File: config.mk
export PLATFORM = asap7
export DESIGN_NAME = instr_fetch_ctrl_flat
export DESIGN_NICKNAME = d
export VERILOG_FILES = /design/src/rtl/fetch_if.sv /design/src/rtl/instr_fetch_ctrl.sv /design/src/flat_wrapper.sv
export SDC_FILE = /design/constraint.sdc
export NUM_CORES = 1
export LEC_CHECK = 0
export BUFFER_PORTS_ARGS = -buffer_cell BUFx4_ASAP7_75t_R
export CAP_MARGIN = 5
export CORE_MARGIN = 1.2
export CORE_UTILIZATION = 63
export CORNER = TC
export CTS_BUF_LIST = BUFx8_ASAP7_75t_R
export DETAILED_ROUTE_END_ITERATION = 6
export PLACE_DENSITY = 0.86
export SLEW_MARGIN = 20
export SYNTH_ARGS = -nofsm -noshare
export SYNTH_HDL_FRONTEND = slang
export SYNTH_SLANG_ARGS = --single-unit
File: constraint.sdc
# times in ps, capacitances in fF
create_clock -name clk_i -period 770 [get_ports clk_i]
set_input_delay 231 -clock clk_i [delete_from_list [all_inputs] [get_ports clk_i]]
set_output_delay 231 -clock clk_i [all_outputs]
set_load 0.5 [all_outputs]
File: src/rtl/fetch_if.sv
// Fetch-side bus bundle: instruction-memory address/data, branch redirect and
// the decode-facing valid/ready head port of the prefetch queue.
interface fetch_if #(
   parameter int DEPTH = 4
);
   localparam int CNT_W = $clog2(DEPTH) + 1;

   logic [31:0]      pc_addr_o;
   logic [31:0]      instr_i;
   logic             redirect_i;
   logic [31:0]      redirect_pc_i;
   logic             instr_valid_o;
   logic             instr_ready_i;
   logic [31:0]      instr_o;
   logic [31:0]      instr_pc_o;
   logic [CNT_W-1:0] count_o;
   logic             end_o;

   modport master (
      output pc_addr_o, instr_valid_o, instr_o, instr_pc_o, count_o, end_o,
      input  instr_i, redirect_i, redirect_pc_i, instr_ready_i
   );

   modport slave (
      input  pc_addr_o, instr_valid_o, instr_o, instr_pc_o, count_o, end_o,
      output instr_i, redirect_i, redirect_pc_i, instr_ready_i
   );
endinterface

File: src/rtl/instr_fetch_ctrl.sv
// Fetch sequencer: walks the instruction memory, buffers {pc, word} pairs in a
// small FIFO for decode, and restarts from a new PC on branch redirect.
module instr_fetch_ctrl #(
   parameter int          DEPTH     = 4,
   parameter int          MEM_WORDS = 32,
   parameter logic [31:0] RESET_PC  = 32'h0000_0000
) (
   input  logic     clk_i,
   input  logic     rst_i,
   fetch_if.master  bus
);
   localparam int               PTR_W   = $clog2(DEPTH);
   localparam int               CNT_W   = PTR_W + 1;
   localparam logic [31:0]      LAST_PC = 32'((MEM_WORDS - 1) * 4);
   localparam logic [31:0]      END_PC  = 32'(MEM_WORDS * 4);
   localparam logic [CNT_W-1:0] FULL    = CNT_W'(DEPTH);

   typedef enum logic {
      S_FETCH,
      S_DONE
   } state_t;

   state_t           state, state_nxt;
   logic [31:0]      fetch_pc, fetch_pc_nxt;
   logic [PTR_W-1:0] rd_ptr, rd_ptr_nxt;
   logic [PTR_W-1:0] wr_ptr, wr_ptr_nxt;
   logic [CNT_W-1:0] count, count_nxt;

   logic [31:0]      q_pc    [DEPTH];
   logic [31:0]      q_instr [DEPTH];

   logic             head_valid;
   logic             push;
   logic             pop;
   logic [31:0]      redirect_target;
   logic             unused_bits;

   // Low two bits of the redirect target are byte offsets and never reach the PC.
   assign unused_bits     = &{1'b0, bus.redirect_pc_i[1:0]};
   assign redirect_target = {bus.redirect_pc_i[31:2], 2'b00};

   assign head_valid = (count != '0) && !bus.redirect_i;
   assign pop        = head_valid && bus.instr_ready_i;
   assign push       = (state == S_FETCH) && !bus.redirect_i && ((count < FULL) || pop);

   always_comb begin
      // NOTE: every next-state value gets a default first, so no path leaves a
      // signal unassigned and no latch is inferred.
      state_nxt    = state;
      fetch_pc_nxt = fetch_pc;
      rd_ptr_nxt   = rd_ptr;
      wr_ptr_nxt   = wr_ptr;
      count_nxt    = count;

      if (bus.redirect_i) begin
         rd_ptr_nxt   = '0;
         wr_ptr_nxt   = '0;
         count_nxt    = '0;
         fetch_pc_nxt = redirect_target;
         state_nxt    = (redirect_target < END_PC) ? S_FETCH : S_DONE;
      end else begin
         if (push) begin
            wr_ptr_nxt   = wr_ptr + 1'b1;
            fetch_pc_nxt = fetch_pc + 32'd4;
            if (fetch_pc == LAST_PC) begin
               state_nxt = S_DONE;
            end
         end
         if (pop) begin
            rd_ptr_nxt = rd_ptr + 1'b1;
         end
         unique case ({push, pop})
            2'b10:   count_nxt = count + 1'b1;
            2'b01:   count_nxt = count - 1'b1;
            default: count_nxt = count;
         endcase
      end
   end

   always_ff @(posedge clk_i or negedge rst_i) begin
      // NOTE: state registers use non-blocking assignments so every flop
      // samples the pre-edge values regardless of statement order.
      if (!rst_i) begin
         state    <= S_FETCH;
         fetch_pc <= RESET_PC;
         rd_ptr   <= '0;
         wr_ptr   <= '0;
         count    <= '0;
      end else begin
         state    <= state_nxt;
         fetch_pc <= fetch_pc_nxt;
         rd_ptr   <= rd_ptr_nxt;
         wr_ptr   <= wr_ptr_nxt;
         count    <= count_nxt;
      end
   end

   // NOTE: queue storage is deliberately not reset; count gates every read, so
   // stale contents are never visible and the array stays plain RAM.
   always_ff @(posedge clk_i) begin
      if (push) begin
         q_pc[wr_ptr]    <= fetch_pc;
         q_instr[wr_ptr] <= bus.instr_i;
      end
   end

   assign bus.pc_addr_o     = fetch_pc;
   assign bus.instr_valid_o = head_valid;
   assign bus.instr_o       = head_valid ? q_instr[rd_ptr] : 32'h0;
   assign bus.instr_pc_o    = head_valid ? q_pc[rd_ptr]    : 32'h0;
   assign bus.count_o       = count;
   assign bus.end_o         = (state == S_DONE) && (count == '0);

   a_count_bound : assert property (@(posedge clk_i) disable iff (!rst_i) count <= FULL);
   a_pc_aligned  : assert property (@(posedge clk_i) disable iff (!rst_i) fetch_pc[1:0] == 2'b00);
endmodule

File: src/flat_wrapper.sv
// flat-port wrapper written by rule: the top's interface ports become plain ports
module instr_fetch_ctrl_flat 
#(
   parameter int          DEPTH     = 4,
   parameter int          MEM_WORDS = 32,
   parameter logic [31:0] RESET_PC  = 32'h0000_0000
)
  (clk_i, rst_i, bus_pc_addr_o, bus_instr_valid_o, bus_instr_o, bus_instr_pc_o, bus_count_o, bus_end_o, bus_instr_i, bus_redirect_i, bus_redirect_pc_i, bus_instr_ready_i);
  fetch_if #(.DEPTH(DEPTH)) bus_i ();
  input  logic clk_i;
  input  logic rst_i;
  output wire logic [$bits(bus_i.pc_addr_o)-1:0] bus_pc_addr_o;
  output wire logic [$bits(bus_i.instr_valid_o)-1:0] bus_instr_valid_o;
  output wire logic [$bits(bus_i.instr_o)-1:0] bus_instr_o;
  output wire logic [$bits(bus_i.instr_pc_o)-1:0] bus_instr_pc_o;
  output wire logic [$bits(bus_i.count_o)-1:0] bus_count_o;
  output wire logic [$bits(bus_i.end_o)-1:0] bus_end_o;
  input wire logic [$bits(bus_i.instr_i)-1:0] bus_instr_i;
  input wire logic [$bits(bus_i.redirect_i)-1:0] bus_redirect_i;
  input wire logic [$bits(bus_i.redirect_pc_i)-1:0] bus_redirect_pc_i;
  input wire logic [$bits(bus_i.instr_ready_i)-1:0] bus_instr_ready_i;
  assign bus_pc_addr_o = bus_i.pc_addr_o;
  assign bus_instr_valid_o = bus_i.instr_valid_o;
  assign bus_instr_o = bus_i.instr_o;
  assign bus_instr_pc_o = bus_i.instr_pc_o;
  assign bus_count_o = bus_i.count_o;
  assign bus_end_o = bus_i.end_o;
  assign bus_i.instr_i = bus_instr_i;
  assign bus_i.redirect_i = bus_redirect_i;
  assign bus_i.redirect_pc_i = bus_redirect_pc_i;
  assign bus_i.instr_ready_i = bus_instr_ready_i;
  instr_fetch_ctrl #(.DEPTH(DEPTH), .MEM_WORDS(MEM_WORDS), .RESET_PC(RESET_PC)) u_core (.clk_i(clk_i), .rst_i(rst_i), .bus(bus_i));
endmodule
Word-level counts from Yosys, hierarchy flattened
Memories as Yosys holds them, arrays and structs flattened.
Cells that the tools add are included.
{"block": "word_totals", "regBits": 40, "mem_bits_rw": 256, "input_bits": 68, "out_inout_bits": 101, "word_cells": 48, "mem_count": 2}
{"block": "classes", "add_sub_neg": 5, "order_cmp": 2, "eq_ne": 3, "n_mux": 16, "bitwise_logic": 1, "n_reduce_logical": 14}
{"name": "u_core.q_instr", "words": 4, "width": 32, "rd": 1, "rd_ports_with_merged_regs": 0, "write_ports": 1, "line_no": "instr_fetch_ctrl.sv:30", "rtl": "logic [31:0] q_instr [DEPTH];"}
{"name": "u_core.q_pc", "words": 4, "width": 32, "rd": 1, "rd_ports_with_merged_regs": 0, "write_ports": 1, "line_no": "instr_fetch_ctrl.sv:29", "rtl": "logic [31:0] q_pc [DEPTH];"}
{"op": "$mux 32", "count": 4}
{"op": "$add 32x3->32 const B", "count": 1}
{"op": "$eq 32x7->1 const B", "count": 1}
{"op": "$lt 32x8->1 const B", "count": 1}
{"op": "$mux 2", "count": 4}
{"op": "$mux 1", "count": 6}
{"op": "$pmux 3 s2", "count": 1}
{"op": "$reduce_bool 2->1", "count": 3}
{"op": "$reduce_bool 3->1", "count": 2}
{"op": "$logic_and 1x1->1", "count": 5}
{"op": "$add 2x1->2 const B", "count": 2}
{"op": "$add 3x1->3 const B", "count": 1}
{"op": "$logic_not 3->1", "count": 1}
{"op": "$lt 3x3->1 const B", "count": 1}
{"op": "$mux 3", "count": 1}
{"op": "$sub 3x1->3 const B", "count": 1}
{"op": "$eq 2x1->1 const B", "count": 1}
{"op": "$eq 2x2->1 const B", "count": 1}
{"op": "$reduce_and 2->1", "count": 1}
{"op": "$logic_not 1->1", "count": 1}
{"op": "$logic_or 1x1->1", "count": 1}
{"op": "$not 1->1", "count": 1}

Logic depth before layout (Yosys ltp)
Gate-level depths: netlist (run 1).
{"block": "logic_depth", "ltp_word": 8, "depth_mapped": 9, "ltp_nobuf": 7}

Least setup slack after synthesis (run 1)
No wires, ideal clock.
{"block": "synth_path", "path_kind": "input to output", "from": "input port bus_redirect_i", "to": "output port bus_instr_o[0]", "arrival_time_ps": 365.4, "required_ps": 539.0, "setup_slack_ps": 173.6, "stages": 5, "path_buffers": 2, "cell_sequence": "BUFx3 -> AO31x2 -> INVx1 -> BUFx2 -> OA21x2"}
{"block": "synth_between", "elab_chain_cells": 3}
{"item": "start, declared", "line_no": "flat_wrapper.sv:19", "rtl": "input wire logic [$bits(bus_i.redirect_i)-1:0] bus_redirect_i;"}
{"item": "$logic_not 1->1", "line_no": "instr_fetch_ctrl.sv:42", "rtl": "assign head_valid = (count != '0) && !bus.redirect_i;"}
{"item": "$logic_and 1x1->1", "line_no": "instr_fetch_ctrl.sv:42"}
{"item": "$mux 32", "line_no": "instr_fetch_ctrl.sv:109", "rtl": "assign bus.instr_o = head_valid ? q_instr[rd_ptr] : 32'h0;"}
{"item": "end, declared", "line_no": "flat_wrapper.sv:14", "rtl": "output wire logic [$bits(bus_i.instr_o)-1:0] bus_instr_o;"}
Every way passes these cells.

Worst setup path after layout (run 1)
{"block": "layout_path", "from": "input port bus_redirect_i", "to": "output port bus_instr_o[12]"}
Same word-level chain as after synthesis.

==> results of run 1 <==
synth_stat cells (all sizes together) (15+ instances only):
cell       instances
XNOR2             15
OA21             161
OR3               24
AO21             154
NAND2            224
INV              167
AOI21             32
OA211            127
BUF              148
DFFASRHQN         38
DFFHQN           248
AND2             115
NOR2              72
OR4               24
registers in the layout, summed over array words and instances (netlist names):
name	cells
u_core.bus.count_o	3
u_core.bus.pc_addr_o	30
u_core.q_instr	128
u_core.q_pc	120
u_core.rd_ptr	2
u_core.state	1
u_core.wr_ptr	2
area by class of cell:
cell class	instances	area share (%)
multi-input combinational	1020	44.12
sequential	286	38.21
timing repair buffer	181	8.326
clock buffer	43	3.315
inverter	167	3.238
tap	132	1.696
tie	42	0.8095
clock inverter	15	0.2891
layer usage:
metal	vias up	part of all wire (%)
M1	5547	-
M6	0	0
M2	7796	36
M5	0	3.5
M7	-	0
M3	972	48
M4	160	12
logic make-up (layout without fill, tap and decap cells):
group / count (synthesis) / after routing / synth area share, %
AOI/OAI and AO/OA: 501 / 501 / 25.55
xor gates and xnor gates: 15 / 15 / 1.185
adders and majority gates: 1 / 1 / 0.09933
buffers and inverters: 315 / 406 / 9.032
DFF: 286 / 286 / 42.20
other: 2 / 42 / 0.04257
and+or+nand+nor: 503 / 503 / 21.89
final timing paths:
check / cells after the start / slack, ps / to / start
min: 1 / 54 / u_core.q_pc[2][3] / u_core.q_pc[2][3]
max in group asynchronous: 1 / 571 / u_core.bus.pc_addr_o[25] / rst_i
min in group asynchronous: 1 / 164 / u_core.bus.pc_addr_o[6] / rst_i
max reg2reg: 5 / 310 / u_core.q_pc[0][26] / u_core.state
min reg2reg: 1 / 54 / u_core.q_pc[2][3] / u_core.q_pc[2][3]
max: 6 / 106 / bus_instr_o[12] / bus_redirect_i
worst reg2reg max path, delay by kind of cell, from the launching register on:
family	cells	stage delay [ps]
AND/OR/NAND/NOR	2	160
buffers and inverters	2	145
flip-flops	1	117
AO/OA/AOI/OAI	1	25
power by group through the flow:
stage	Clock [mW]	Combinational [mW]	Sequential [mW]
floorplan	0	0.0397	0.447
global placement	0	0.0499	0.457
detailed placement	0	0.0504	0.457
CTS	0.344	0.0507	0.445
global route	0.360	0.0532	0.445
finish	0.344	0.0508	0.445
stage by stage:
step	util [%]	cells
final	70.83	1886
after global placement	68.27	1828
after floorplan	-	1663
after CTS	70.83	1886
after detailed placement	68.27	1828
after global routing	70.83	1886
==> metrics.txt, run 1 <==
GR Layer Usage M2 27.22%; synthesized flop and latch total 286; final-stage net count 1802; CP top delay family buffers and inverters; gr busiest metal M2; clock buffer count from CTS 35; CP Launch Type primary input; post-layout minimum cycle time 663.7 ps; via count 14480; Slowest-stage cell, CP BUFx3; Yosys warnings 1; post-CTS setup buffer count 0; RSZ-0062 raised after global routing false; internal power 652.1 uW; largest net degree at the start of global routing 165; Seq/Total Area, Yosys 42.20%; M3 Track Usage GR 24.89%; clock network power share 41.0%; Max-Cap Viols 0; Final WS setup 106.3 ps; final hold slack 53.76 ps; Area after DPL 218.8 um2; CTS tree done; Hold-fix buffers, CTS 0; Site Rows 66; Worst setup EP type output port; synthesized cell area 205.5 um2; H-tree depth 2; Detail Route Antenna Nets 0; CTS Buffer Depth 3; Cell variety after synth 38; cell type with the largest total area after synthesis DFFHQNx1; Sink Count 286; Register Area 86.72 um2; P&R area growth vs syn 10.44%; most frequent cells in the layout 248 x DFFHQNx1, 224 x NAND2x1, 179 x INVx1; Slew @ Worst Pin 302.3 ps; DRT Pass-1 Iters 4; arrival time worst endpoint 433 ps; Sequential Power Share 53.0%; ys async rst share 13.29%; Net Sw Power 187.3 uW; Mapped Cells 1623; n_diodes 0; initial drt markers 433; M2 WL 1506 um; most used cell, CP BUFx4; Final Instance Area 227.0 um2; Port Buf Inserts 162; grt total ovfl 0; Tcrit/Tclk final 86.20%; Critical Path RT 539 ps; P_leak 234.8 nW; first-pass GRT wire length 6611 um; Critical Path Max Stage Delay 55 ps; Total Wirelength 4204 um; Initial Util 64.13%; M4 wire len 512 um; outcome complete, no violations; Power Total 839.7 uW; # IOs 169; WL M3 2037 um; Root Buffer BUFx8; Mapped Avg Cell Area 0.1266 um2; Pwr Density 3700 mW/mm2; post-CTS sizing 0; Yosys top cell area share 35.19%; GRT Util Overall 12.01%; Final setup viols 0; Slew HR 5.533%; top cells by area, synth DFFHQNx1 35%, NAND2x1 9.5%, OA21x2 8.0%, OA211x2 7.2%, DFFASRHQNx1 7.0%; Via-to-Cell Ratio 7.675; CP Class in -> out; worst-path fanout max 22; Top FF cell, synth DFFHQNx1; Core Footprint 320.4 um2; TNS Setup 0 ps; M4 usage 3.480%; Multi-input gate area 100.1 um2; Avg WL per Cell 2.229 um; Worst Skew 5.027 ps; critical path, cell by cell BUFx4 > AO31x2 > INVx2 > BUFx3 > OA21x2 > BUFx4; Die W 20.46 um; layout cell share with drive strength beyond 1 37.51%; worst hold path class reg -> reg; Worst-path clk slew 15 ps; DIE AREA 418.6 um2; DP Worst Slack 106.8 ps; maximum VDD drop 1165 uV; final hold vios 0; Sw Share 22.31%; fillers 1676; Combinational Power Share 6.1%; final slew viol count 0; DRC violations left 0; Clk Latency, worst-skew pair 80 ps; FMAX 1507 MHz; CP Buf/Inv Count 4; most common cell after layout, fill and taps aside DFFHQNx1; detailed placement HPWL 2643 um; vias in the first global route 13470; die height 20.46 um; routability congestion estimate 0.5611
Note: power is estimated with default switching activity, not from simulation.
==> inputs of run 2 (changes only) <==
--- a/config.mk
+++ b/config.mk
@@ -8,11 +8,12 @@
 export BUFFER_PORTS_ARGS = -buffer_cell BUFx4_ASAP7_75t_R
 export CAP_MARGIN = 5
 export CORE_MARGIN = 1.2
-export CORE_UTILIZATION = 63
+export CORE_UTILIZATION = 61
 export CORNER = TC
 export CTS_BUF_LIST = BUFx8_ASAP7_75t_R
 export DETAILED_ROUTE_END_ITERATION = 6
-export PLACE_DENSITY = 0.86
+export HOLD_SLACK_MARGIN = 2.0
+export PLACE_DENSITY = 0.84
 export SLEW_MARGIN = 20
 export SYNTH_ARGS = -nofsm -noshare
 export SYNTH_HDL_FRONTEND = slang
==> constraint.sdc (replaced) <==
# times in ps, capacitances in fF
create_clock -name clk_i -period 697 [get_ports clk_i]
set_input_delay 209.1 -clock clk_i [delete_from_list [all_inputs] [get_ports clk_i]]
set_output_delay 209.1 -clock clk_i [all_outputs]
set_load 0.5 [all_outputs]
==> metrics.txt, run 2 (same netlist as run 1, synthesis figures left out) <==
outcome complete, no violations; worst-path fanout max 25; arrival time worst endpoint 408 ps; initial drt markers 373; Sw Share 23.12%; CP Launch Type primary input; Port Buf Inserts 162; clock buffer count from CTS 35; max reg flops 128; clock network power share 40.7%; HP Start u_core.q_pc[2][22]; Slew HR 20.95%; Worst-path clk slew 15 ps; Initial Util 62.05%; post-layout minimum cycle time 616.9 ps; Pwr Density 4066 mW/mm2; die height 20.75 um; first-pass GRT wire length 6622 um; maximum VDD drop 1352 uV; Cells after DPL 1834; Site Rows 67; TNS Setup 0 ps; post-CTS setup buffer count 0; via count 14500; Net Sw Power 213.3 uW; largest net degree at the start of global routing 96; P_leak 234.0 nW; Combinational Power Share 6.1%; grt total ovfl 0; Avg WL per Cell 2.234 um; vias in the first global route 13180; DRC violations left 0; most common cell after layout, fill and taps aside DFFHQNx1; Root Buffer BUFx8; most frequent cells in the layout 248 x DFFHQNx1, 224 x NAND2x1, 179 x INVx1; RSZ-0062 raised after global routing false; Hold-fix buffers, CTS 0; most used cell, CP BUFx4; Sink Count 286; detailed placement HPWL 2665 um; CTS Buffer Depth 3; routability congestion estimate 0.5552; worst hold path class reg -> reg; Worst Skew 5.344 ps; n_diodes 0; final slew viol count 0; Tcrit/Tclk final 88.51%; internal power 709.2 uW; Final setup viols 0; Detail Route Antenna Nets 0; CTS tree done; critical path, cell by cell BUFx4 > AO31x2 > INVx2 > BUFx6f > OA21x2 > BUFx4; P&R area growth vs syn 10.44%; H-tree depth 2; DRT Pass-1 Iters 4; fin util 68.53%; Layout Cells excl Fill 1896; Reg2Reg Launch Point u_core.state; Total Wirelength 4236 um; DIE AREA 430.7 um2; Via-to-Cell Ratio 7.648; GRT Util Overall 11.59%; post-CTS sizing 0; Die W 20.75 um; Slew @ Worst Pin 253.0 ps; Core Footprint 331.2 um2; largest reg by FF count u_core.q_instr; Max-Cap Viols 0; Critical path origin bus_redirect_i; final-stage net count 1806; Area after DPL 218.8 um2; layout cell share with drive strength beyond 1 37.80%; Worst setup EP type output port; Critical Path Max Stage Delay 43 ps; CP Buf/Inv Count 4; CP Class in -> out; Sequential Power Share 53.3%; CP top delay family buffers and inverters; final hold vios 0; Clk Latency, worst-skew pair 81 ps; Final Instance Area 227.0 um2; # IOs 169; FMAX 1621 MHz; Critical Path RT 488 ps; Slowest-stage cell, CP BUFx6f
[run 2: cell types whose count changed in the layout (fill, tap and decap cells not counted), sizes merged]
cell and change:
INV +7, BUF +1
[run 2: layer usage]
metal	wire (um)	track usage, %	part of all wire [%]
M4	497	3.372	12
M2	1549	27.16	37
M3	2068	23.51	49
M7	0	0	0
M5	120	2.389	2.8
M6	0	0	0
[run 2: final cells by class]
class	instances	area (um2)
clock buffers	40	6.998
clock inverters	22	1.123
fillers	1736	104.2
inverters	167	7.348
multi-input cells	1020	100.1
flip-flops and latches	286	86.72
well taps	134	3.907
tie cells	42	1.837
repair buffers	185	18.90
[run 2: path summary, 6_finish.rpt]
kind                                            end  slack, ps  depth (start not counted)
max                                 bus_instr_o[21]         80                          6
min                              u_core.q_pc[2][22]         54                          1
max reg2reg                   u_core.q_instr[1][23]        277                          5
min reg2reg                      u_core.q_pc[2][22]         54                          1
max in group asynchronous   u_core.bus.pc_addr_o[6]        522                          1
min in group asynchronous  u_core.bus.pc_addr_o[21]        147                          1
[run 2: stage by stage]
| step | worst slack [ps] | hold WS (ps) | power (mW) |
|---|---|---|---|
| 2_1_floorplan | 144.4 | 52.07 | 0.5379 |
| 3_3_place_gp | 86.31 | 53.27 | 0.5605 |
| 3_5_place_dp | 80.70 | 53.76 | 0.5611 |
| 4_1_cts | 84.73 | 53.88 | 0.9235 |
| 5_1_grt | 76.70 | 55.41 | 0.9452 |
| 6_report | 80.09 | 53.60 | 0.9228 |
[run 2: power groups by stage]
stage	Clock [mW]	Combinational (mW)	Sequential, mW
floorplan	0	0.0439	0.494
global placement	0	0.0553	0.505
detailed placement	0	0.0558	0.505
CTS	0.376	0.0561	0.491
global route	0.395	0.0587	0.491
finish	0.375	0.0562	0.491
